This run uses the IHP SG13G2 PDK with a modified .lib file. The gates' delay, capacitance and power values were changed, so the results differ from those of the original IHP SG13G2. The other PDK files (.lef, .gds, wire RC) are unchanged.

**src/rtl/rob_alloc.sv**
```systemverilog
// rob_alloc: dispatch-side reorder-buffer allocator.
// Hands out ROB numbers in program order from a circular tail pointer,
// tracks occupancy from retire notifications and stalls dispatch when
// the whole request group does not fit.
module rob_alloc #(
    parameter int ROB_DEPTH = 16,
    parameter int PTR_W     = 4,
    parameter int PREG_W    = 6
) (
    input  logic                  i_clk,
    input  logic                  i_rst_n,
    input  logic                  i_flush,
    input  logic [1:0]            i_req_valid,
    input  logic [2*PREG_W-1:0]   i_preg_dst,
    input  logic [2*PREG_W-1:0]   i_old_preg_dst,
    input  logic [1:0]            i_regwrite,
    input  logic [1:0]            i_memwrite,
    input  logic [1:0]            i_retire_valid,
    output logic                  o_stall,
    output logic [1:0]            o_rob_valid,
    output logic [2*PTR_W-1:0]    o_rob_num,
    output logic [2*PREG_W-1:0]   o_rob_preg_dst,
    output logic [2*PREG_W-1:0]   o_rob_old_preg_dst,
    output logic [1:0]            o_rob_regwrite,
    output logic [1:0]            o_rob_memwrite,
    output logic [PTR_W:0]        o_count,
    output logic                  o_full,
    output logic                  o_empty
);

    localparam logic [PTR_W:0] DEPTH_C = (PTR_W+1)'(ROB_DEPTH);

    logic [PTR_W-1:0] tail;
    logic [PTR_W-1:0] head;
    logic [PTR_W:0]   count;

    logic [1:0]       req_n;
    logic [1:0]       ret_n;
    logic [PTR_W:0]   req_ext;
    logic [PTR_W:0]   ret_ext;
    logic [PTR_W:0]   free;
    logic             fits;
    logic             accept;
    logic [1:0]       alloc_n;
    logic [PTR_W:0]   ret_eff;
    logic             src0;

    // Request/retire counts, free space and the all-or-nothing accept decision
    always_comb begin
        req_n   = {1'b0, i_req_valid[0]} + {1'b0, i_req_valid[1]};
        ret_n   = {1'b0, i_retire_valid[0]} + {1'b0, i_retire_valid[1]};
        req_ext = {{(PTR_W-1){1'b0}}, req_n};
        ret_ext = {{(PTR_W-1){1'b0}}, ret_n};
        free    = DEPTH_C - count;
        fits    = (req_ext <= free);
        o_stall = !fits && !i_flush;
        accept  = fits && !i_flush;
        alloc_n = accept ? req_n : 2'd0;
        // Over-retire is a protocol error; clamp so count bottoms out at zero
        ret_eff = (ret_ext > count) ? count : ret_ext;
        // Oldest valid request lands on output slot 0
        src0    = !i_req_valid[0];
    end

    // Pointer/occupancy state and registered ROB-row outputs
    always_ff @(posedge i_clk or negedge i_rst_n) begin
        if (!i_rst_n) begin
            tail               <= '0;
            head               <= '0;
            count              <= '0;
            o_rob_valid        <= '0;
            o_rob_num          <= '0;
            o_rob_preg_dst     <= '0;
            o_rob_old_preg_dst <= '0;
            o_rob_regwrite     <= '0;
            o_rob_memwrite     <= '0;
        end else if (i_flush) begin
            tail        <= '0;
            head        <= '0;
            count       <= '0;
            o_rob_valid <= '0;
        end else begin
            count <= count + {{(PTR_W-1){1'b0}}, alloc_n} - ret_eff;
            head  <= head + ret_eff[PTR_W-1:0];
            tail  <= tail + {{(PTR_W-2){1'b0}}, alloc_n};
            if (alloc_n != 2'd0) begin
                o_rob_valid                        <= (alloc_n == 2'd2) ? 2'b11 : 2'b01;
                o_rob_num[PTR_W-1:0]               <= tail;
                o_rob_preg_dst[PREG_W-1:0]         <= src0 ? i_preg_dst[2*PREG_W-1:PREG_W]
                                                           : i_preg_dst[PREG_W-1:0];
                o_rob_old_preg_dst[PREG_W-1:0]     <= src0 ? i_old_preg_dst[2*PREG_W-1:PREG_W]
                                                           : i_old_preg_dst[PREG_W-1:0];
                o_rob_regwrite[0]                  <= i_regwrite[src0];
                o_rob_memwrite[0]                  <= i_memwrite[src0];
                if (alloc_n == 2'd2) begin
                    o_rob_num[2*PTR_W-1:PTR_W]         <= tail + PTR_W'(1);
                    o_rob_preg_dst[2*PREG_W-1:PREG_W]  <= i_preg_dst[2*PREG_W-1:PREG_W];
                    o_rob_old_preg_dst[2*PREG_W-1:PREG_W] <= i_old_preg_dst[2*PREG_W-1:PREG_W];
                    o_rob_regwrite[1]                  <= i_regwrite[1];
                    o_rob_memwrite[1]                  <= i_memwrite[1];
                end
            end else begin
                o_rob_valid <= '0;
            end
        end
    end

    // Occupancy status flags
    always_comb begin
        o_count = count;
        o_full  = (count == DEPTH_C);
        o_empty = (count == '0);
    end

    // Retiring more rows than are occupied indicates a broken retire stage
    retire_le_count: assert property (@(posedge i_clk) disable iff (!i_rst_n)
        !i_flush |-> (ret_ext <= count))
        else $error("rob_alloc: retire count exceeds occupancy");

endmodule

```
**config.mk**
```make
export PLATFORM = ihp-sg13g2
export DESIGN_NAME = rob_alloc
export DESIGN_NICKNAME = d
export VERILOG_FILES = /design/src/rtl/rob_alloc.sv
export SDC_FILE = /design/constraint.sdc
export NUM_CORES = 1
export LEC_CHECK = 0
export BUFFER_PORTS_ARGS = -buffer_cell sg13g2_buf_4
export CAP_MARGIN = 40
export CORE_AREA = 18 18 111 114
export CTS_CLUSTER_DIAMETER = 150
export CTS_CLUSTER_SIZE = 8
export DETAILED_ROUTE_END_ITERATION = 8
export DIE_AREA = 0 0 129 132
export LIB_FILES = /design/modified/sg13g2_stdcell_typ_1p20V_25C.lib
export PLACE_DENSITY = 0.79
export REMOVE_ABC_BUFFERS = 1
export SETUP_SLACK_MARGIN = 0.2
export SKIP_LAST_GASP = 1
export SLEW_MARGIN = 5
export SYNTH_ARGS = -nofsm -noshare
export SYNTH_HDL_FRONTEND = slang
export SYNTH_SLANG_ARGS = --single-unit
```
**constraint.sdc**
```tcl
create_clock -name i_clk -period 1.6 [get_ports i_clk]
set_clock_uncertainty 0.1 [all_clocks]
set_input_delay 0.32 -clock i_clk [delete_from_list [all_inputs] [get_ports i_clk]]
set_output_delay 0.32 -clock i_clk [all_outputs]
set_load 0.01 [all_outputs]
```
**ihp-sg13g2_excerpts/config.mk**
```make
# Excerpt of ihp-sg13g2/config.mk
# A value set with ?= is a default, which the design's own settings replace.
export DONT_USE_CELLS += \
sg13g2_lgcp_1 \
sg13g2_sighold \
sg13g2_slgcp_1 \
sg13g2_dfrbp_2
export CORE_MARGIN ?= 17.5
export PLACE_DENSITY ?= 0.65
export MIN_ROUTING_LAYER    ?= Metal2
export MAX_ROUTING_LAYER    ?= Metal5
```
**ihp-sg13g2_excerpts/tech.lef**
```lef
# Excerpt of ihp-sg13g2/lef/sg13g2_tech.lef
LAYER Metal1
  TYPE ROUTING ;
  DIRECTION HORIZONTAL ;
  PITCH 0.42 ;
  WIDTH 0.16 ;
END Metal1
LAYER Metal2
  TYPE ROUTING ;
  DIRECTION VERTICAL ;
  PITCH 0.48 ;
  WIDTH 0.20 ;
END Metal2
LAYER Metal3
  TYPE ROUTING ;
  DIRECTION HORIZONTAL ;
  PITCH 0.42 ;
  WIDTH 0.20 ;
END Metal3
LAYER Metal4
  TYPE ROUTING ;
  DIRECTION VERTICAL ;
  PITCH 0.48 ;
  WIDTH 0.20 ;
END Metal4
LAYER Metal5
  TYPE ROUTING ;
  DIRECTION HORIZONTAL ;
  PITCH 0.42 ;
  WIDTH 0.20 ;
END Metal5
# Excerpt of ihp-sg13g2/lef/sg13g2_stdcell.lef
SITE CoreSite
  CLASS CORE ;
  SIZE 0.48 BY 3.78 ;
END CoreSite
```
**ihp-sg13g2_excerpts/setRC.tcl**
```tcl
# Excerpt of ihp-sg13g2/setRC.tcl
# Resistance in kohm and capacitance in pF, per um of wire. Final timing uses extracted values instead.
set_layer_rc -layer Metal2 -resistance 2.53519E-03 -capacitance 1.69121E-04
set_layer_rc -layer Metal3 -resistance 1.54329E-03 -capacitance 1.82832E-04
set_layer_rc -layer Metal4 -resistance 6.31424E-04 -capacitance 1.66454E-04
set_layer_rc -layer Metal5 -resistance 6.84051E-04 -capacitance 8.57431E-05
set_wire_rc -signal -resistance 2.07259E-03 -capacitance 1.73072E-04
set_wire_rc -clock -resistance 2.48603E-03 -capacitance 1.44812E-04
```
**ihp-sg13g2_excerpts/modified/cells.lib**
```liberty
/* modified .lib (not the original values) */
/* Excerpt of the modified library that the flow read. Cells: for some kinds of gate, the type with
   the most instances after synthesis of the first run. It also covers part of the worst setup path
   after synthesis of the first run. Some of that path's arcs have their delay table, with only the
   index points near the path's slews and loads. Where several tables fit an arc's edges, the
   slowest sets its delay; tables that set no delay on this path are left out. Further tables are
   examples, with their first few index points only. Everything else is left out. */
/* /design/modified/sg13g2_stdcell_typ_1p20V_25C.lib (modified) */
library (sg13g2_stdcell_typ_1p20V_25C) {
  delay_model : table_lookup;
  capacitive_load_unit (1,pf);
  leakage_power_unit : "1pW";
  time_unit : "1ns";
  voltage_unit : "1V";
  nom_voltage : 1.2;
  power_lut_template (POWER_7x7ds1) {
    variable_1 : input_transition_time;
    variable_2 : total_output_net_capacitance;
  }
  lu_table_template (TIMING_DELAY_7x7ds1) {
    variable_1 : input_net_transition;
    variable_2 : total_output_net_capacitance;
  }
  power_lut_template (passive_POWER_7x1ds1) {
    variable_1 : input_transition_time;
  }
  cell (sg13g2_a21oi_1) {
    area : 9.072;
    cell_leakage_power : 233.533;
    pin (Y) {
      direction : "output";
      function : "!((A1*A2)+B1)";
      internal_power () {
        related_pin : "B1";
        rise_power (POWER_7x7ds1) {
          index_1 ("0.0186, 0.0966");
          index_2 ("0.001, 0.0234, 0.039");
          values ( \
            "0.00156539, 0.00187772, 0.00184891", \
            "0.0015239, 0.00170401, 0.00173753" \
          );
        }
      }
    }
    pin (A1) {
      direction : "input";
      capacitance : 0.00301392;
      rise_capacitance : 0.00298592;
      fall_capacitance : 0.00304192;
    }
    pin (A2) {
      direction : "input";
      capacitance : 0.00304949;
      rise_capacitance : 0.00309582;
      fall_capacitance : 0.00300316;
    }
    pin (B1) {
      direction : "input";
      capacitance : 0.00287829;
      rise_capacitance : 0.0029488;
      fall_capacitance : 0.00280779;
    }
  }
  cell (sg13g2_a21oi_2) {
    area : 14.5152;
    pin (Y) {
      direction : "output";
      function : "!((A1*A2)+B1)";
      timing () {
        related_pin : "B1";
        timing_sense : negative_unate;
        timing_type : combinational;
        when : "(A1 * !A2)";
        cell_fall (TIMING_DELAY_7x7ds1) {
          index_1 ("0.0966, 0.174");
          index_2 ("0.001, 0.0468");
          values ( \
            "0.0351215, 0.106789", \
            "0.0443166, 0.1374" \
          );
        }
      }
    }
    pin (A1) {
      direction : "input";
      capacitance : 0.00581304;
      rise_capacitance : 0.00575811;
      fall_capacitance : 0.00586796;
    }
    pin (A2) {
      direction : "input";
      capacitance : 0.00608028;
      rise_capacitance : 0.00617136;
      fall_capacitance : 0.0059892;
    }
    pin (B1) {
      direction : "input";
      capacitance : 0.00564011;
      rise_capacitance : 0.00578165;
      fall_capacitance : 0.00549856;
    }
  }
  cell (sg13g2_and2_1) {
    area : 9.072;
    cell_leakage_power : 242.194;
    pin (X) {
      direction : "output";
      function : "(A*B)";
    }
    pin (A) {
      direction : "input";
      capacitance : 0.00211032;
      rise_capacitance : 0.00211183;
      fall_capacitance : 0.00210881;
    }
    pin (B) {
      direction : "input";
      capacitance : 0.00210498;
      rise_capacitance : 0.00214928;
      fall_capacitance : 0.00206067;
    }
  }
  cell (sg13g2_and3_1) {
    area : 12.7008;
    pin (X) {
      direction : "output";
      function : "(A*B*C)";
      timing () {
        related_pin : "B";
        timing_sense : positive_unate;
        timing_type : combinational;
        cell_rise (TIMING_DELAY_7x7ds1) {
          index_1 ("0.0186, 0.0966");
          index_2 ("0.001, 0.0234");
          values ( \
            "0.062436, 0.10998", \
            "0.081762, 0.12976" \
          );
        }
      }
    }
    pin (A) {
      direction : "input";
      capacitance : 0.00210465;
      rise_capacitance : 0.00209874;
      fall_capacitance : 0.00211055;
    }
    pin (B) {
      direction : "input";
      capacitance : 0.00208696;
      rise_capacitance : 0.00212192;
      fall_capacitance : 0.002052;
    }
    pin (C) {
      direction : "input";
      capacitance : 0.00209366;
      rise_capacitance : 0.00213859;
      fall_capacitance : 0.00204873;
    }
  }
  cell (sg13g2_buf_1) {
    area : 7.2576;
    cell_leakage_power : 141.206;
    pin (X) {
      direction : "output";
      function : "A";
    }
    pin (A) {
      direction : "input";
      capacitance : 0.00156174;
      rise_capacitance : 0.00158198;
      fall_capacitance : 0.00154149;
    }
  }
  cell (sg13g2_buf_8) {
    area : 23.5872;
    pin (X) {
      direction : "output";
      function : "A";
      timing () {
        related_pin : "A";
        timing_sense : positive_unate;
        timing_type : combinational;
        cell_fall (TIMING_DELAY_7x7ds1) {
          index_1 ("0.0186, 0.0966");
          index_2 ("0.001, 0.1872");
          values ( \
            "0.0397157, 0.0810079", \
            "0.0631247, 0.105179" \
          );
        }
      }
    }
    pin (A) {
      direction : "input";
      capacitance : 0.00591039;
      rise_capacitance : 0.00600911;
      fall_capacitance : 0.00581168;
    }
  }
  cell (sg13g2_dfrbpq_1) {
    area : 48.9888;
    cell_leakage_power : 1041.45;
    pin (Q) {
      direction : "output";
      function : "IQ";
      timing () {
        related_pin : "CLK";
        timing_sense : non_unate;
        timing_type : rising_edge;
        cell_rise (TIMING_DELAY_7x7ds1) {
          index_1 ("0.0186, 0.0966");
          index_2 ("0.001, 0.0234");
          values ( \
            "0.151623, 0.214909", \
            "0.188067, 0.251911" \
          );
        }
      }
    }
    pin (CLK) {
      direction : "input";
      capacitance : 0.00202187;
      rise_capacitance : 0.00216763;
      fall_capacitance : 0.00185181;
      internal_power () {
        rise_power (passive_POWER_7x1ds1) {
          index_1 ("0.0186, 0.0966");
          values ( \
            "0.00817463, 0.00788877" \
          );
        }
      }
    }
    pin (D) {
      direction : "input";
      capacitance : 0.00103632;
      rise_capacitance : 0.00102896;
      fall_capacitance : 0.0010437;
    }
    pin (RESET_B) {
      direction : "input";
      capacitance : 0.00371326;
      rise_capacitance : 0.00372051;
      fall_capacitance : 0.00370722;
    }
    ff (IQ,IQN) {
      clear : "RESET_B'";
      clocked_on : "CLK";
      next_state : "D";
    }
  }
  cell (sg13g2_inv_1) {
    area : 5.4432;
    cell_leakage_power : 136.087;
    pin (Y) {
      direction : "output";
      function : "!(A)";
    }
    pin (A) {
      direction : "input";
      capacitance : 0.00266673;
      rise_capacitance : 0.00271486;
      fall_capacitance : 0.00261861;
    }
  }
  cell (sg13g2_inv_8) {
    area : 18.144;
    pin (Y) {
      direction : "output";
      function : "!(A)";
      timing () {
        related_pin : "A";
        timing_sense : negative_unate;
        timing_type : combinational;
        cell_rise (TIMING_DELAY_7x7ds1) {
          index_1 ("0.0186, 0.0966, 0.174");
          index_2 ("0.001, 0.1872, 0.312");
          values ( \
            "0.0142086, 0.0736263, 0.11143", \
            "0.0261432, 0.110503, 0.149836", \
            "0.0318449, 0.139777, 0.183678" \
          );
        }
      }
    }
    pin (A) {
      direction : "input";
      capacitance : 0.0208792;
      rise_capacitance : 0.0212525;
      fall_capacitance : 0.0205058;
    }
  }
  cell (sg13g2_mux2_1) {
    area : 18.144;
    cell_leakage_power : 428.63;
    pin (X) {
      direction : "output";
      function : "(!S*A0)+(S*A1)";
      timing () {
        related_pin : "A0";
        timing_sense : positive_unate;
        timing_type : combinational;
        cell_rise (TIMING_DELAY_7x7ds1) {
          index_1 ("0.0186, 0.0966, 0.174");
          index_2 ("0.001, 0.0234");
          values ( \
            "0.0707639, 0.134018", \
            "0.102573, 0.166126", \
            "0.12422, 0.188572" \
          );
        }
      }
      internal_power () {
        related_pin : "S";
        rise_power (POWER_7x7ds1) {
          index_1 ("0.0186, 0.0966, 0.174");
          index_2 ("0.001, 0.0234, 0.039");
          values ( \
            "0.00608144, 0.00633644, 0.00635486", \
            "0.00602024, 0.00626231, 0.00630144", \
            "0.00599933, 0.00619397, 0.00623524" \
          );
        }
      }
    }
    pin (A0) {
      direction : "input";
      capacitance : 0.00275274;
      rise_capacitance : 0.00279478;
      fall_capacitance : 0.0027107;
    }
    pin (A1) {
      direction : "input";
      capacitance : 0.00285576;
      rise_capacitance : 0.00289763;
      fall_capacitance : 0.0028139;
    }
    pin (S) {
      direction : "input";
      capacitance : 0.00499981;
      rise_capacitance : 0.00504562;
      fall_capacitance : 0.00495399;
    }
  }
  cell (sg13g2_nand2_1) {
    area : 7.2576;
    cell_leakage_power : 90.1826;
    pin (Y) {
      direction : "output";
      function : "!(A*B)";
    }
    pin (A) {
      direction : "input";
      capacitance : 0.00222217;
      rise_capacitance : 0.00225428;
      fall_capacitance : 0.00219005;
    }
    pin (B) {
      direction : "input";
      capacitance : 0.00229315;
      rise_capacitance : 0.00238394;
      fall_capacitance : 0.00220235;
    }
  }
  cell (sg13g2_nand3b_1) {
    area : 12.7008;
    pin (Y) {
      direction : "output";
      function : "!(!A_N*B*C)";
      timing () {
        related_pin : "B";
        timing_sense : negative_unate;
        timing_type : combinational;
        cell_fall (TIMING_DELAY_7x7ds1) {
          index_1 ("0.0186, 0.0966, 0.174");
          index_2 ("0.001, 0.0234");
          values ( \
            "0.0432983, 0.148163", \
            "0.0623915, 0.173973", \
            "0.0754722, 0.197921" \
          );
        }
      }
    }
    pin (A_N) {
      direction : "input";
      capacitance : 0.00171137;
      rise_capacitance : 0.00173444;
      fall_capacitance : 0.00168829;
    }
    pin (B) {
      direction : "input";
      capacitance : 0.00228928;
      rise_capacitance : 0.00237067;
      fall_capacitance : 0.00220788;
    }
    pin (C) {
      direction : "input";
      capacitance : 0.00230218;
      rise_capacitance : 0.00239559;
      fall_capacitance : 0.00220877;
    }
  }
  cell (sg13g2_nor2_1) {
    area : 7.2576;
    cell_leakage_power : 113.605;
    pin (Y) {
      direction : "output";
      function : "!(A+B)";
    }
    pin (A) {
      direction : "input";
      capacitance : 0.00252376;
      rise_capacitance : 0.00250011;
      fall_capacitance : 0.00254742;
    }
    pin (B) {
      direction : "input";
      capacitance : 0.00242282;
      rise_capacitance : 0.002484;
      fall_capacitance : 0.00236163;
    }
  }
  cell (sg13g2_nor3_2) {
    area : 16.3296;
    pin (Y) {
      direction : "output";
      function : "!(A+B+C)";
      timing () {
        related_pin : "B";
        timing_sense : negative_unate;
        timing_type : combinational;
        cell_fall (TIMING_DELAY_7x7ds1) {
          index_1 ("0.0186, 0.0966");
          index_2 ("0.001, 0.0468");
          values ( \
            "0.0161176, 0.0490034", \
            "0.0328678, 0.0780636" \
          );
        }
      }
    }
    pin (A) {
      direction : "input";
      capacitance : 0.00478054;
      rise_capacitance : 0.00472595;
      fall_capacitance : 0.00483514;
    }
    pin (B) {
      direction : "input";
      capacitance : 0.00477399;
      rise_capacitance : 0.00477262;
      fall_capacitance : 0.00477536;
    }
    pin (C) {
      direction : "input";
      capacitance : 0.00462464;
      rise_capacitance : 0.00476681;
      fall_capacitance : 0.00448245;
    }
  }
  cell (sg13g2_o21ai_1) {
    area : 9.072;
    cell_leakage_power : 195.026;
    pin (Y) {
      direction : "output";
      function : "!((A1+A2)*B1)";
      timing () {
        related_pin : "A1";
        timing_sense : negative_unate;
        timing_type : combinational;
        cell_rise (TIMING_DELAY_7x7ds1) {
          index_1 ("0.0186, 0.0966");
          index_2 ("0.001, 0.0234");
          values ( \
            "0.0394365, 0.13194", \
            "0.0562555, 0.151059" \
          );
        }
      }
    }
    pin (A1) {
      direction : "input";
      capacitance : 0.00262981;
      rise_capacitance : 0.00270206;
      fall_capacitance : 0.00255756;
    }
    pin (A2) {
      direction : "input";
      capacitance : 0.00260567;
      rise_capacitance : 0.00275148;
      fall_capacitance : 0.00245985;
    }
    pin (B1) {
      direction : "input";
      capacitance : 0.00250351;
      rise_capacitance : 0.0025737;
      fall_capacitance : 0.00243332;
    }
  }
  cell (sg13g2_or3_1) {
    area : 12.7008;
    cell_leakage_power : 152.404;
    pin (X) {
      direction : "output";
      function : "(A+B+C)";
      timing () {
        related_pin : "A";
        timing_sense : positive_unate;
        timing_type : combinational;
        cell_rise (TIMING_DELAY_7x7ds1) {
          index_1 ("0.0186, 0.0966, 0.174");
          index_2 ("0.001, 0.0234, 0.039");
          values ( \
            "0.0426072, 0.08725, 0.116099", \
            "0.0695917, 0.114495, 0.143317", \
            "0.0879377, 0.133562, 0.162359" \
          );
        }
      }
    }
    pin (A) {
      direction : "input";
      capacitance : 0.00259423;
      rise_capacitance : 0.00260481;
      fall_capacitance : 0.00258366;
    }
    pin (B) {
      direction : "input";
      capacitance : 0.00252763;
      rise_capacitance : 0.00256438;
      fall_capacitance : 0.00249088;
    }
    pin (C) {
      direction : "input";
      capacitance : 0.00240308;
      rise_capacitance : 0.00249939;
      fall_capacitance : 0.00230678;
    }
  }
  cell (sg13g2_xnor2_1) {
    area : 14.5152;
    cell_leakage_power : 260.988;
    pin (Y) {
      direction : "output";
      function : "!(A^B)";
      timing () {
        related_pin : "A";
        timing_sense : non_unate;
        timing_type : combinational;
        cell_fall (TIMING_DELAY_7x7ds1) {
          index_1 ("0.0186, 0.0966");
          index_2 ("0.001, 0.0234");
          values ( \
            "0.0285823, 0.0847859", \
            "0.0455223, 0.106514" \
          );
        }
      }
    }
    pin (A) {
      direction : "input";
      capacitance : 0.00562179;
      rise_capacitance : 0.00565498;
      fall_capacitance : 0.0055886;
    }
    pin (B) {
      direction : "input";
      capacitance : 0.00508831;
      rise_capacitance : 0.00510961;
      fall_capacitance : 0.00506701;
    }
  }
}
```
(results with the modified .lib)
* Word-level counts from Yosys, hierarchy flattened
Cells that the tools add are included.
** Word-level totals
- Memories kept :: 0
- Memory bits (read-only) :: 0
- Bits in latches :: 0
- Bits in writable memories :: 0
- Output and inout port bits :: 46
- Bits in registers :: 47
** Cells by class
- Mux-type cells :: 13
- Reductions and logical operators :: 9
- Equality and inequality tests :: 2
- Divide/modulo/power cells :: 0
- Order comparisons :: 3
- Shift-type cells :: 0
- $mul :: 0
- Add/subtract/negate cells :: 7
- Bitwise operators :: 1
** Operator list (count)
- 6-bit 2-to-1 mux :: 2
- 5-bit 2-to-1 mux :: 2
- 2-bit 2-to-1 mux :: 4
- 5-bit by 2-bit adder with 5-bit output :: 1
- 5-bit equality test (second input constant) :: 1
- 2-bit by 5-bit > comparator with 1-bit output :: 1
- 2-bit by 5-bit less-or-equal comparator with 1-bit output :: 1
- 5-bit logical NOT :: 1
- 5-bit subtractor :: 1
- 5-bit subtractor (first input constant) :: 1
- 1-bit by 1-bit adder with 2-bit output :: 2
- 4-bit by 1-bit adder with 4-bit output (second input constant) :: 1
- 4-bit by 2-bit adder with 4-bit output :: 1
- 1-bit 2-to-1 mux :: 4
- 4-bit 2-to-1 mux :: 1
- 1-bit logical NOT :: 3
- 3-bit AND reduction :: 1
- 2-bit equality test (second input constant) :: 1
- 1-bit logical AND :: 2
- 1-bit by 2-bit < comparator with 1-bit output (second input constant) :: 1
- 2-bit AND reduction :: 1
- 2-bit nonzero test :: 1
- 1-bit inverter :: 1

* Longest topological paths before layout
Gate-level depths: netlist of the first run.
- Depth in word-level cells :: 8
- Gate-level depth with buffers :: 11
- Mapped depth without buffers :: 9

* Worst setup path before layout of the first run
OpenSTA, ideal clock, no wires.
- Kind :: input-to-reg
- Start :: in i_req_valid[1]
- End :: reg count[4] (netlist: o_count[4])
- Path buffers :: 2
- Setup slack :: 0.223 ns
- Arrival :: 1.163 ns
- Data required time :: 1.386 ns
- Stages on the path :: 11
- Path through :: buf_1 > nand3b_1 > a221oi_1 > a21oi_2 > buf_8 > inv_8 > xnor2_1 > a221oi_1 > a21o_1 > and3_1 > nor3_2
** On the way
- Cells in the longest elaborated chain, start to end :: 7
** Ends and longest elaborated chain
- start, declared :: RTL line 13 : input logic [1:0] i_req_valid,
- 1-bit by 1-bit adder with 2-bit output * :: RTL line 50 : req_n = {1'b0, i_req_valid[0]} + {1'b0, i_req_valid[1]};
- 2-bit by 5-bit less-or-equal comparator with 1-bit output :: RTL line 55 : fits = (req_ext <= free);
- 1-bit logical AND :: RTL line 57 : accept = fits && !i_flush;
- 2-bit 2-to-1 mux * :: RTL line 58 : alloc_n = accept ? req_n : 2'd0;
- 5-bit by 2-bit adder with 5-bit output * :: RTL line 83 : count <= count + {{(PTR_W-1){1'b0}}, alloc_n} - ret_eff;
- 5-bit subtractor * :: RTL line 83
- 5-bit 2-to-1 mux * :: RTL line 77 : end else if (i_flush) begin
- end signal, assigned :: RTL line 83
- end, declared :: RTL line 35 : logic [PTR_W:0] count;
Every way passes the cells marked *; elsewhere a longest branch is shown, timed or not.
A chain may end at the register's enable or synchronous reset.

* Worst setup path after layout of the first run
- Start :: in i_flush
- End :: reg count[3] (netlist: o_count[3])
** On the way
- Cells in the longest elaborated chain, start to end :: 6
** Ends and longest elaborated chain
- start, declared :: RTL line 12 : input logic i_flush,
- 1-bit logical NOT :: RTL line 57
- 1-bit logical AND :: RTL line 57
- 2-bit 2-to-1 mux :: RTL line 58
- 5-bit by 2-bit adder with 5-bit output :: RTL line 83
- 5-bit subtractor :: RTL line 83
- 5-bit 2-to-1 mux * :: RTL line 77
Marked as above.

* Use of the excerpt's cells after synthesis of the first run
** Instances and area
- dfrbpq_1 :: count 47, total area 2302.5 sq um
- a21oi_1 :: count 35, total area 317.5 sq um
- nor2_1 :: count 32, total area 232.2 sq um
- mux2_1 :: count 20, total area 362.9 sq um
- buf_1 :: count 16, total area 116.1 sq um
- nand2_1 :: count 14, total area 101.6 sq um
- xnor2_1 :: count 7, total area 101.6 sq um
- o21ai_1 :: count 7, total area 63.5 sq um
- and2_1 :: count 6, total area 54.4 sq um
- inv_1 :: count 5, total area 27.2 sq um
- and3_1 :: count 3, total area 38.1 sq um
- buf_8 :: count 2, total area 47.2 sq um
- nor3_2 :: count 2, total area 32.7 sq um
- inv_8 :: count 1, total area 18.1 sq um
- a21oi_2 :: count 1, total area 14.5 sq um
- nand3b_1 :: count 1, total area 12.7 sq um
- or3_1 :: count 1, total area 12.7 sq um
- other types (12) :: count 49, total area 533.3 sq um
- all cells :: count 249, total area 4388.9 sq um

* Cell delays on the worst setup path before layout of the first run
OpenSTA, ideal clock, no wires.
** Start of the path
- Kind :: input-to-reg
- Arrival at the input port :: 0.3200 ns
** Arc by arc
- buf_1 :: pins A -> X, transitions rise -> rise, slew at the input 0.0000 ns, load 0.0192 pF, arc delay 0.0598 ns
- nand3b_1 :: pins B -> Y, transitions rise -> fall, slew at the input 0.0547 ns, load 0.0056 pF, arc delay 0.0742 ns
- a221oi_1 :: pins C1 -> Y, transitions fall -> rise, slew at the input 0.0588 ns, load 0.0058 pF, arc delay 0.0993 ns
- a21oi_2 :: pins B1 -> Y, transitions rise -> fall, slew at the input 0.1256 ns, load 0.0058 pF, arc delay 0.0470 ns
- buf_8 :: pins A -> X, transitions fall -> fall, slew at the input 0.0452 ns, load 0.0488 pF, arc delay 0.0584 ns
- inv_8 :: pins A -> Y, transitions fall -> rise, slew at the input 0.0217 ns, load 0.0121 pF, arc delay 0.0183 ns
- xnor2_1 :: pins A -> Y, transitions rise -> fall, slew at the input 0.0128 ns, load 0.0117 pF, arc delay 0.0540 ns
- a221oi_1 :: pins A1 -> Y, transitions fall -> rise, slew at the input 0.0518 ns, load 0.0123 pF, arc delay 0.1963 ns
- a21o_1 :: pins A1 -> X, transitions rise -> rise, slew at the input 0.1973 ns, load 0.0051 pF, arc delay 0.1432 ns
- and3_1 :: pins B -> X, transitions rise -> rise, slew at the input 0.0364 ns, load 0.0048 pF, arc delay 0.0749 ns
- nor3_2 :: pins B -> Y, transitions rise -> fall, slew at the input 0.0247 ns, load 0.0010 pF, arc delay 0.0174 ns
** At the end point
- Arrival :: 1.1628 ns
- Data required time :: 1.3863 ns
- Setup slack :: 0.2235 ns

(results with the modified .lib)
==> metrics.json, run 1 <==
{
  "timing": {
    "fmax_mhz": 765,
    "fanout_violations": 0,
    "hold_viol_final": 0,
    "setup_tns_ns": 0,
    "setup_repair_after_global_routing_missed_its_margin": "false",
    "max_slew.worst_pin.slew_ns": 0.159,
    "min_period_ns": 1.31,
    "setup_viol_count_final": 0,
    "layout_worst_path_cycle_share_pct": 81.7,
    "timing.slew.headroom_pct": 93.7,
    "drv_slew": 0
  },
  "detailed_routing": {
    "totalWireLength_mm": 8.97,
    "wl_per_cell_um": 25.4,
    "drt.antenna.violating_nets": 0,
    "drt_pre_antenna_iters": 4,
    "total_number_of_vias": 2040,
    "drt_drc_violations_left": 0,
    "route.detailed.vias_per_inst": 5.78,
    "drt_first_iter_violations": 114
  },
  "setup_path": {
    "timing.critical_path.fanout_max": 8,
    "worst_setup_start_kind": "primary input",
    "cp_data_required_time_ns": 1.52,
    "crit_chain": "buf_4 > nand3b_1 > buf_1 > a21oi_2 > a21oi_2 > buf_2 > inv_8 > xnor2_1 > a221oi_1 > buf_2 > nand4_1 > a21oi_1 > nor3_2",
    "critPathCaptureType": "flip-flop",
    "worst_ep_arrival_time_ns": 1.22,
    "timing.setup.critical_path_class": "primary input to flip-flop",
    "path_delay_family": "compound AO/OA/AOI/OAI gates",
    "cp_num_buf_inv": 5,
    "critPathSlowestCell": "a221oi_1",
    "delay_of_the_slowest_cell_on_the_worst_path_ns": 0.13
  },
  "final_layout": {
    "share_of_cells_above_drive_strength_1_pct": 28.3,
    "fillCellCount": 433,
    "num_antenna_cells": 0,
    "final_standard_cell_count_with_taps_included_and_fillers_excluded": 353,
    "synthToLayoutAreaGrowth_pct": 31.3,
    "final_nets": 389,
    "finalCoreUtilization_pct": 65.8
  },
  "power_and_ir_drop": {
    "seq_power_share_pct": 49.2,
    "pwr-share-comb_pct": 38.8,
    "power.share.switching_pct": 27.7,
    "pwr-share-clk_pct": 11.9,
    "finalPower_w": 0.00342,
    "switching_power_w": 0.000946,
    "leakage_power_nw": 387,
    "peakVddDrop_mv": 5.27,
    "cellInternalPower_w": 0.00247,
    "power_density_nw_per_um2": 593
  },
  "clock_network": {
    "cts_root_buf": "buf_4",
    "cts_hold_buffers": 0,
    "tritoncts_clock_tree": "done",
    "cts_inserted_buffers": 9,
    "clock_tree.htree_level_count": 3,
    "cts.reportedPaths.clkPinSlew_ns": 0.03,
    "clock_sinks": 47,
    "insertion_delay_ns": 0.12,
    "clock_path_buffers": 2
  },
  "die": {
    "die_w_um": 129,
    "floorplan.tapcells": 0,
    "floorplan.die.height_um": 132,
    "design.portCount": 81,
    "initial_core_utilization_pct": 50.1,
    "die_footprint_um2": 17000,
    "core-area_um2": 8750,
    "core.rowCount": 25
  },
  "logic_synthesis": {
    "synthTopCellsByArea": "dfrbpq_1 52%, mux2_1 8.3%, a21oi_1 7.2%",
    "yosysTopAreaCell": "dfrbpq_1",
    "synth_unique_cells": 29,
    "synth.cells.most_frequent": "47 x dfrbpq_1, 35 x a21oi_1, 32 x nor2_1, 20 x mux2_1, 17 x nor2b_1",
    "synthesis.yosys.warnings": 1,
    "netlist.area_leader.share_pct": 52.5,
    "synth-seq-area-share_pct": 52.5,
    "mapped_area_um2": 4390,
    "synthFlopType": "dfrbpq_1",
    "synthesis.instances": 249,
    "syn-mean-instance-area_um2": 17.6,
    "synth.ff_latch_count": 47,
    "yosys.cell_count.top_type": "dfrbpq_1"
  },
  "global_routing": {
    "grt_first_pass_wirelength_mm": 13.8,
    "grt_max_degree": 9,
    "grt_pass1_vias": 2124,
    "globalRoute.totalOverflow": 0,
    "antenna_found_initial": 0,
    "gr-usage-all-layers_pct": 7.15
  },
  "outcome": {
    "outcome": "complete, no violations"
  },
  "placed_design": {
    "numPlacedInstances": 336,
    "place_congestion": 0.488,
    "numPortBuffers": 80,
    "post-dp-hpwl_mm": 7.28
  },
  "hold_path": {
    "hp-class": "flip-flop to flip-flop"
  },
  "run": {
    "cap_viol_max_count": 0
  }
}
## cell type report
type | count | area [um^2] | share of cell area [%]
clock buffer | 10 | 140 | 2.42
inverter | 6 | 45.4 | 0.787
multi-input combinational | 177 | 1870 | 32.4
sequential | 47 | 2300 | 40.0
timing repair buffer | 113 | 1410 | 24.4
## tightest hold or removal path, stage by stage (launching register included)
cell	delay, ns
dfrbpq_1	0.16
nand2_1	0.02
o21ai_1	0.02
## placed cells by master, fill, tap and decap left out, types with 5 or more instances in the layout
cell type	count
buf_4	89
dfrbpq_1	46
nor2b_1	17
inv_1	5
mux2_1	20
xnor2_1	7
nand2_1	14
buf_1	30
and2_1	6
o21ai_1	7
nand3_1	5
nor2_1	32
a21oi_1	34
xor2_1	7
## worst paths after layout
check                             start                     end  slack, ns  cells past startpoint
max                             i_flush              o_count[3]       0.29                     13
min                        o_rob_num[4]            o_rob_num[4]       0.14                      2
max reg2reg                  o_count[0]              o_count[3]       0.30                     11
min reg2reg                o_rob_num[4]            o_rob_num[4]       0.14                      2
max in group asynchronous       i_rst_n            o_rob_num[5]       0.79                      4
min in group asynchronous       i_rst_n  o_rob_old_preg_dst[10]       0.25                      1
## through the flow
stage	worst slack, ns	hold slack (ns)	instance area (um^2)
6_report	0.292	0.138	5760
3_5_place_dp	0.00997	0.134	5560
2_1_floorplan	-0.0447	0.147	4210
4_1_cts	0.208	0.141	5710
5_1_grt	0.181	0.160	5760
3_3_place_gp	0.0923	0.132	5560
## power by group through the flow
| stage | sequential (W) | clock [W] | combinational, W |
|---|---|---|---|
| 4_1_cts | 0.00168 | 0.000421 | 0.00132 |
| 3_5_place_dp | 0.00169 | 0 | 0.00130 |
| 5_1_grt | 0.00172 | 0.000464 | 0.00145 |
| 2_1_floorplan | 0.00174 | 0 | 0.000548 |
| 6_report | 0.00168 | 0.000407 | 0.00133 |
| 3_3_place_gp | 0.00168 | 0 | 0.00128 |
## routing by layer
layer   track usage (%)  wire (um)
Metal2             17.1       4470
Metal3             11.9       4360
Metal4                0        145
Metal5                0          0
## flip-flops by register name (all words and copies together), names as in the netlist
signal	flops
o_count	5
o_rob_num	8
o_rob_memwrite	2
tail	4
o_rob_old_preg_dst	12
o_rob_regwrite	2
o_rob_valid	2
o_rob_preg_dst	12
## logic make-up (layout without fill, tap and decap cells)
| family | Yosys count | count (layout) | share of synthesized area, % |
|---|---|---|---|
| simple gates | 91 | 91 | 18.0 |
| compound gates | 52 | 52 | 11.6 |
| flops | 47 | 47 | 52.5 |
| buf+inv | 25 | 129 | 5.08 |
| mux | 20 | 20 | 8.27 |
| xor+xnor | 14 | 14 | 4.63 |
## timing repair
action,in CTS,in global routing
pin swaps,1,2
resized for setup,0,2
setup endpoints to repair,2,14
setup buffers,1,6
Note: power is estimated with default switching activity, not from simulation.
==> run 2, diff against run 1 <==
--- a/config.mk
+++ b/config.mk
@@ -7,13 +7,13 @@
 export LEC_CHECK = 0
 export BUFFER_PORTS_ARGS = -buffer_cell sg13g2_buf_4
 export CAP_MARGIN = 40
-export CORE_AREA = 18 18 111 114
+export CORE_AREA = 18 18 116 119
 export CTS_CLUSTER_DIAMETER = 150
 export CTS_CLUSTER_SIZE = 8
 export DETAILED_ROUTE_END_ITERATION = 8
-export DIE_AREA = 0 0 129 132
+export DIE_AREA = 0 0 134 137
 export LIB_FILES = /design/modified/sg13g2_stdcell_typ_1p20V_25C.lib
-export PLACE_DENSITY = 0.79
+export PLACE_DENSITY = 0.75
 export REMOVE_ABC_BUFFERS = 1
 export SETUP_SLACK_MARGIN = 0.2
 export SKIP_LAST_GASP = 1
==> constraint.sdc (replaced) <==
create_clock -name i_clk -period 1.1 [get_ports i_clk]
set_clock_uncertainty 0.1 [all_clocks]
set_input_delay 0.22 -clock i_clk [delete_from_list [all_inputs] [get_ports i_clk]]
set_output_delay 0.22 -clock i_clk [all_outputs]
set_load 0.01 [all_outputs]
(results with the modified .lib)
==> run 2 against run 1 <==
  * The run now ends with negative setup slack unresolved
  * Clock power increased by 46%
  * Non-clock buffer count rose by 49
  * Critical path depth unchanged
  * Utilization increased by 0.51 points
  * Register-to-register slack got worse by 0.45 ns
  * Cell count is 14% higher
  * Sequential cell count is the same
  * Via count is 5.7% higher
  * Critical path type is now flip-flop to flip-flop
  * Critical endpoint unchanged
  * Largest cell class unchanged
==> metrics.json, run 2 (synthesized netlist as in run 1, its figures left out) <==
{
  "setup_path": {
    "path_delay_family": "compound AO/OA/AOI/OAI gates",
    "crit_chain": "buf_2 > and2_1 > buf_1 > buf_2 > a22oi_1 > a21oi_2 > o21ai_1 > a221oi_1 > buf_2 > nand4_1 > buf_1 > a21oi_2 > nor3_2",
    "cp_data_required_time": {"value": 1.02, "unit": "ns", "change": "-0.50 ns"},
    "timing.setup.critical_path_class": "flip-flop to flip-flop",
    "worst_ep_arrival_time": {"value": 1.16, "unit": "ns", "change": "-0.06 ns"},
    "critPathSlowestCell": "dfrbpq_2",
    "cp_num_buf_inv": {"value": 5, "change": "unchanged"},
    "timing.critical_path.fanout_max": {"value": 5, "change": "-3"},
    "critPathCaptureType": "flip-flop",
    "delay_of_the_slowest_cell_on_the_worst_path": {"value": 0.18, "unit": "ns", "change": "+0.05 ns"},
    "worst_setup_start_kind": "flip-flop",
    "worst_path_most_repeated_cell": "buf_2"
  },
  "die": {
    "floorplan.tapcells": {"value": 0, "change": "unchanged"},
    "initial_core_utilization": {"value": 45.8, "unit": "%", "change": "-4.3 points"},
    "floorplan.die.height": {"value": 137, "unit": "um", "change": "+3.8%"},
    "core.rowCount": {"value": 26, "change": "+4.0%"},
    "core-area": {"value": 9580, "unit": "um^2", "change": "+9.4%"},
    "die_w": {"value": 134, "unit": "um", "change": "+3.9%"},
    "die_footprint": {"value": 18400, "unit": "um^2", "change": "+7.8%"},
    "design.portCount": {"value": 81, "change": "unchanged"}
  },
  "timing": {
    "setup_viol_count_final": {"value": 11, "change": "+11"},
    "min_period_ns": 1.25,
    "drv_slew": {"value": 0, "change": "unchanged"},
    "layout_worst_path_cycle_share_pct": 113,
    "max_slew.worst_pin.slew": {"value": 0.145, "unit": "ns", "change": "-0.0134 ns"},
    "timing.slew.headroom": {"value": 94.2, "unit": "%", "change": "+0.53 points"},
    "fmax_mhz": 802,
    "hold_viol_final": {"value": 0, "change": "unchanged"},
    "fanout_violations": {"value": 0, "change": "unchanged"},
    "setup_repair_after_global_routing_missed_its_margin": "true",
    "timing.final.ws_setup": {"value": -0.147, "unit": "ns", "change": "-0.439 ns"}
  },
  "final_layout": {
    "fillCellCount": {"value": 475, "change": "+9.7%"},
    "multiInputGateArea": {"value": 1910, "unit": "um^2", "change": "+2.4%"},
    "mostFrequentLayoutCell": "buf_4",
    "most-common-layout-cells": "92 x buf_4, 55 x buf_1, 43 x dfrbpq_1, 31 x nor2_1, 31 x a21oi_1",
    "final_standard_cell_count_with_taps_included_and_fillers_excluded": {"value": 402, "change": "+14%"},
    "area.sequential": {"value": 2310, "unit": "um^2", "change": "+0.24%"},
    "num_antenna_cells": {"value": 0, "change": "unchanged"},
    "synthToLayoutAreaGrowth_pct": 44.8,
    "share_of_cells_above_drive_strength_1": {"value": 34.1, "unit": "%", "change": "+5.8 points"},
    "final_nets": {"value": 438, "change": "+13%"},
    "reg.largest.list": "o_rob_old_preg_dst (12), o_rob_preg_dst (12), o_rob_num (8)"
  },
  "clock_network": {
    "clock_sinks": {"value": 47, "change": "unchanged"},
    "insertion_delay": {"value": 0.13, "unit": "ns", "change": "about the same"},
    "tritoncts_clock_tree": "done",
    "cts.reportedPaths.clkPinSlew": {"value": 0.03, "unit": "ns", "change": "about the same"},
    "clock_tree.htree_level_count": {"value": 3, "change": "unchanged"},
    "clock_path_buffers": {"value": 2, "change": "unchanged"},
    "cts_inserted_buffers": {"value": 9, "change": "unchanged"},
    "cts_hold_buffers": {"value": 0, "change": "unchanged"},
    "cts_root_buf": "buf_4"
  },
  "detailed_routing": {
    "wl_per_cell": {"value": 23.5, "unit": "um", "change": "-7.7%"},
    "total_number_of_vias": {"value": 2156, "change": "+5.7%"},
    "drt_first_iter_violations": {"value": 174, "change": "+53%"},
    "drt_pre_antenna_iters": {"value": 4, "change": "unchanged"},
    "drt_drc_violations_left": {"value": 0, "change": "unchanged"},
    "route.detailed.vias_per_inst": {"value": 5.36, "change": "-7.2%"},
    "drt.antenna.violating_nets": {"value": 0, "change": "unchanged"},
    "totalWireLength": {"value": 9.43, "unit": "mm", "change": "+5.1%"}
  },
  "global_routing": {
    "use_metal4": {"value": 0.150, "unit": "%", "change": "+0.15 points"},
    "grt_first_pass_wirelength": {"value": 14.5, "unit": "mm", "change": "+5.4%"},
    "gr-usage-all-layers": {"value": 7.11, "unit": "%", "change": "-0.039 points"},
    "grt_pass1_vias": {"value": 2211, "change": "+4.1%"},
    "use_metal2": {"value": 17.3, "unit": "%", "change": "+0.11 points"},
    "grt-busiest-layer": "Metal2",
    "globalRoute.totalOverflow": {"value": 0, "change": "unchanged"},
    "global_route.usage.metal3": {"value": 11.6, "unit": "%", "change": "-0.32 points"},
    "grt_max_degree": {"value": 9, "change": "unchanged"},
    "antenna_found_initial": {"value": 0, "change": "unchanged"}
  },
  "placed_design": {
    "post-dp-hpwl": {"value": 7.54, "unit": "mm", "change": "+3.6%"},
    "place_congestion": {"value": 0.503, "change": "+2.9%"},
    "numPlacedInstances": {"value": 373, "change": "+11%"},
    "place_worst_setup_slack": {"value": -0.197, "unit": "ns", "change": "-0.207 ns"},
    "numPortBuffers": {"value": 80, "change": "unchanged"}
  },
  "outcome": {
    "outcome": "finished with violations",
    "violations": "negative setup slack"
  },
  "run": {
    "cap_viol_max_count": {"value": 0, "change": "unchanged"}
  },
  "power_and_ir_drop": {
    "leakage_power": {"value": 422, "unit": "nW", "change": "+9.0%"},
    "power_density": {"value": 856, "unit": "nW/um^2", "change": "+44%"},
    "peakVddDrop": {"value": 8.13, "unit": "mV", "change": "+54%"}
  },
  "hold_path": {
    "hp-class": "primary input to asynchronous set/reset pin"
  }
}
==> run 2: cell count changes in the layout (fill, tap and decap cells not counted), sizes merged <==
cell / previous run / this run
buf: 123 / 172
==> run 2: stage by stage <==
step	power (W)	TNS [ns]	utilization, %	instance area (um^2)	hold WS [ns]
after detailed placement	0.00454	-1.76	61.0	5850	0.135
after global placement	0.00449	-1.31	61.0	5850	0.133
final	0.00544	-0.810	66.4	6350	0.140
after floorplan	0.00333	-11.75	-	4210	0.147
after CTS	0.00534	-0.429	65.5	6270	0.133
after global routing	0.00580	-3.03	66.4	6350	0.125
==> run 2: per-layer routing <==
| layer | up-vias | part of all wire [%] | wire, um |
|---|---|---|---|
| Metal1 | 1188 | - | - |
| Metal2 | 929 | 51 | 4820 |
| Metal3 | 39 | 47 | 4410 |
| Metal4 | 0 | 2.1 | 197 |
| Metal5 | - | 0 | 0 |
==> run 2: area by class of cell <==
class                           count  share of cell area, %
Sequential cell                    47                   36.4
Timing Repair Buffer              162                   30.6
Multi-Input combinational cell    177                   30.1
Clock buffer                       10                   2.20
Inverter                            6                  0.714
==> run 2: where the power goes <==
part           switching [W]  internal, W
logic                0.00103      0.00138
clock network       0.000292     0.000302
registers           0.000189      0.00224
total                0.00151      0.00392
==> run 2: repair_timing <==
item / 4_1_cts / 5_1_grt
pin swaps: 12 / 8
setup buffers: 14 / 5
setup endpoints to repair: 48 / 49
gates resized for setup: 37 / 8
==> run 2: final timing paths <==
path / from / end / slack [ns] / depth (start not counted)
setup / recovery: o_count[2] / o_count[3] / -0.15 / 13
hold / removal: i_rst_n / o_rob_memwrite[1] / 0.14 / 1
setup reg to reg: o_count[2] / o_count[3] / -0.15 / 13
hold reg to reg: o_rob_num[7] / o_rob_num[7] / 0.14 / 2
max in group asynchronous: i_rst_n / o_rob_num[2] / 0.48 / 3
min in group i_clk: o_rob_num[7] / o_rob_num[7] / 0.14 / 2
==> run 3, diff against run 2 <==
--- a/config.mk
+++ b/config.mk
@@ -5,7 +5,7 @@
 export SDC_FILE = /design/constraint.sdc
 export NUM_CORES = 1
 export LEC_CHECK = 0
-export BUFFER_PORTS_ARGS = -buffer_cell sg13g2_buf_4
+export BUFFER_PORTS_ARGS = -buffer_cell sg13g2_buf_2
 export CAP_MARGIN = 40
 export CORE_AREA = 18 18 116 119
 export CTS_CLUSTER_DIAMETER = 150
(results with the modified .lib)
==> run 3 against run 2 <==
  * The run still ends with negative setup slack unresolved
  * Sequential cell count stayed put
  * Cell area decreased by 2.4%
  * First-iteration DRC count decreased by 31%
  * Sequential power about the same
  * Register-to-register slack lost 0.02 ns
  * Clock-buffer cell count unchanged
  * Global-route usage up 0.099 points
  * Non-clock buffer count grew 16
  * Maximum frequency fell by 1.4%
  * Sequential share of layout area up 0.88 points
  * Die area unchanged
==> metrics.json, run 3 (synthesized netlist as in run 1, its figures left out) <==
{
  "die": {
    "floorplan.tapcells": {"value": 0, "change": "unchanged"},
    "initial_core_utilization": {"value": 45.8, "unit": "%", "change": "unchanged"},
    "design.portCount": {"value": 81, "change": "unchanged"},
    "core-area": {"value": 9580, "unit": "um^2", "change": "unchanged"},
    "die_w": {"value": 134, "unit": "um", "change": "unchanged"},
    "die_footprint": {"value": 18400, "unit": "um^2", "change": "unchanged"},
    "core.rowCount": {"value": 26, "change": "unchanged"},
    "floorplan.die.height": {"value": 137, "unit": "um", "change": "unchanged"}
  },
  "global_routing": {
    "globalRoute.totalOverflow": {"value": 0, "change": "unchanged"},
    "gr-usage-all-layers": {"value": 7.21, "unit": "%", "change": "+0.099 points"},
    "antenna_found_initial": {"value": 0, "change": "unchanged"},
    "grt_first_pass_wirelength": {"value": 15.0, "unit": "mm", "change": "+3.4%"},
    "grt_max_degree": {"value": 9, "change": "unchanged"},
    "grt_pass1_vias": {"value": 2390, "change": "+8.1%"}
  },
  "clock_network": {
    "clock_path_buffers": {"value": 2, "change": "unchanged"},
    "cts_inserted_buffers": {"value": 9, "change": "unchanged"},
    "cts.reportedPaths.clkPinSlew": {"value": 0.02, "unit": "ns", "change": "about the same"},
    "clock_tree.htree_level_count": {"value": 3, "change": "unchanged"},
    "cts_hold_buffers": {"value": 0, "change": "unchanged"},
    "tritoncts_clock_tree": "done",
    "clock_sinks": {"value": 47, "change": "unchanged"},
    "cts_root_buf": "buf_4",
    "insertion_delay": {"value": 0.13, "unit": "ns", "change": "about the same"}
  },
  "setup_path": {
    "timing.setup.critical_path_class": "flip-flop to flip-flop",
    "worst_ep_arrival_time": {"value": 1.17, "unit": "ns", "change": "about the same"},
    "timing.critical_path.fanout_max": {"value": 4, "change": "-1"},
    "critPathCaptureType": "flip-flop",
    "worst_setup_start_kind": "flip-flop",
    "cp_data_required_time": {"value": 1.01, "unit": "ns", "change": "about the same"}
  },
  "final_layout": {
    "multiInputGateArea": {"value": 1930, "unit": "um^2", "change": "+0.66%"},
    "area.sequential": {"value": 2310, "unit": "um^2", "change": "unchanged"},
    "most-common-layout-cells": "108 x buf_2, 59 x buf_1, 43 x dfrbpq_1, 31 x nor2_1, 30 x a21oi_1",
    "share_of_cells_above_drive_strength_1": {"value": 36.1, "unit": "%", "change": "+2.0 points"},
    "reg.largest.list": "o_rob_old_preg_dst (12), o_rob_preg_dst (12), o_rob_num (8)",
    "fillCellCount": {"value": 486, "change": "+2.3%"},
    "num_antenna_cells": {"value": 0, "change": "unchanged"},
    "design_area": {"value": 6200, "unit": "um^2", "change": "-2.4%"},
    "synthToLayoutAreaGrowth_pct": 41.3,
    "final_nets": {"value": 454, "change": "+3.7%"},
    "mostFrequentLayoutCell": "buf_2"
  },
  "placed_design": {
    "place_congestion": {"value": 0.496, "change": "-1.4%"},
    "post-dp-hpwl": {"value": 7.42, "unit": "mm", "change": "-1.5%"},
    "numPortBuffers": {"value": 80, "change": "unchanged"},
    "place_area": {"value": 5420, "unit": "um^2", "change": "-7.3%"}
  },
  "timing": {
    "layout_worst_path_cycle_share": {"value": 115, "unit": "%", "change": "+1.6 points"},
    "hold_viol_final": {"value": 0, "change": "unchanged"},
    "setup_viol_count_final": {"value": 26, "change": "+15"},
    "min_period": {"value": 1.26, "unit": "ns", "change": "+0.0176 ns"},
    "drv_slew": {"value": 0, "change": "unchanged"},
    "fanout_violations": {"value": 0, "change": "unchanged"},
    "fmax": {"value": 791, "unit": "MHz", "change": "-1.4%"},
    "timing.final.ws_setup": {"value": -0.164, "unit": "ns", "change": "-0.0176 ns"},
    "setup_repair_after_global_routing_missed_its_margin": "true",
    "max_slew.worst_pin.slew": {"value": 0.179, "unit": "ns", "change": "+0.0337 ns"},
    "timing.slew.headroom": {"value": 92.9, "unit": "%", "change": "-1.3 points"}
  },
  "run": {
    "cap_viol_max_count": {"value": 0, "change": "unchanged"}
  },
  "hold_path": {
    "hp-class": "primary input to asynchronous set/reset pin"
  },
  "power_and_ir_drop": {
    "peakVddDrop": {"value": 9.96, "unit": "mV", "change": "+23%"},
    "leakage_power": {"value": 430, "unit": "nW", "change": "+1.8%"},
    "finalPower": {"value": 0.00528, "unit": "W", "change": "-2.9%"},
    "power_density": {"value": 851, "unit": "nW/um^2", "change": "-0.57%"}
  },
  "outcome": {
    "outcome": "finished with violations",
    "violations": "negative setup slack"
  },
  "detailed_routing": {
    "drt.antenna.violating_nets": {"value": 0, "change": "unchanged"},
    "totalWireLength": {"value": 9.84, "unit": "mm", "change": "+4.4%"},
    "route.detailed.vias_per_inst": {"value": 5.46, "change": "+1.7%"},
    "wl_per_cell": {"value": 23.5, "unit": "um", "change": "+0.37%"},
    "drt_drc_violations_left": {"value": 0, "change": "unchanged"},
    "drt_first_iter_violations": {"value": 120, "change": "-31%"},
    "drt_pre_antenna_iters": {"value": 4, "change": "unchanged"},
    "total_number_of_vias": {"value": 2281, "change": "+5.8%"}
  }
}
-- run 3: worst max-delay path, stage by stage, from the launching register on --
cell and delay [ns]:
dfrbpq_2 0.18, buf_2 0.05, and2_1 0.05, a221oi_1 0.17
a21oi_2 0.06, buf_2 0.07, inv_8 0.02, buf_2 0.05
a21o_1 0.10, buf_1 0.04, nand3_1 0.05, a21o_1 0.11
and3_1 0.06, nor3_2 0.05
-- run 3: per-stage QoR --
stage / setup TNS, ns / hold WS, ns / setup slack [ns] / cells / util, %
2_1_floorplan: -11.75 / 0.147 / -0.519 / 230 / -
3_3_place_gp: -1.60 / 0.131 / -0.131 / 373 / 56.6
3_5_place_dp: -2.75 / 0.133 / -0.199 / 373 / 56.6
4_1_cts: -0.391 / 0.129 / -0.103 / 407 / 63.4
5_1_grt: -3.74 / 0.123 / -0.221 / 418 / 64.8
6_report: -1.81 / 0.137 / -0.164 / 418 / 64.8
-- run 3: layer usage --
metal	share of wire [%]	wire [um]	global-route usage (%)	vias to the layer above
Metal1	-	-	-	1218
Metal3	46	4530	12.0	54
Metal5	0	0	0	-
Metal4	3.3	327	0.274	0
Metal2	51	4980	17.1	1009
-- run 3: path summary, 6_finish.rpt --
kind                       slack [ns]          from                end  cells after the start
max in group asynchronous        0.50       i_rst_n       o_rob_num[1]                      4
min in group i_clk               0.14  o_rob_num[6]       o_rob_num[6]                      2
min reg2reg                      0.14  o_rob_num[6]       o_rob_num[6]                      2
min                              0.14       i_rst_n  o_rob_memwrite[0]                      1
max                             -0.16    o_count[2]         o_count[3]                     13
max reg2reg                     -0.16    o_count[2]         o_count[3]                     13
-- run 3: report_power, final --
group | switching (W) | internal [W]
clock network | 0.000288 | 0.000302
logic | 0.00103 | 0.00124
registers | 0.000180 | 0.00224
total | 0.00150 | 0.00378
-- run 3: what timing repair did --
action	in CTS	in global routing
endpoints found under the setup margin	49	49
pin swaps	16	9
setup buffers	24	11
resized for setup	48	13
-- run 3: final cells by class --
class                   instances  area share, %
flip-flops and latches         47           37.2
inverters                       6          0.731
repair buffers                178           28.7
clock buffers                  10           2.25
multi-input cells             177           31.1
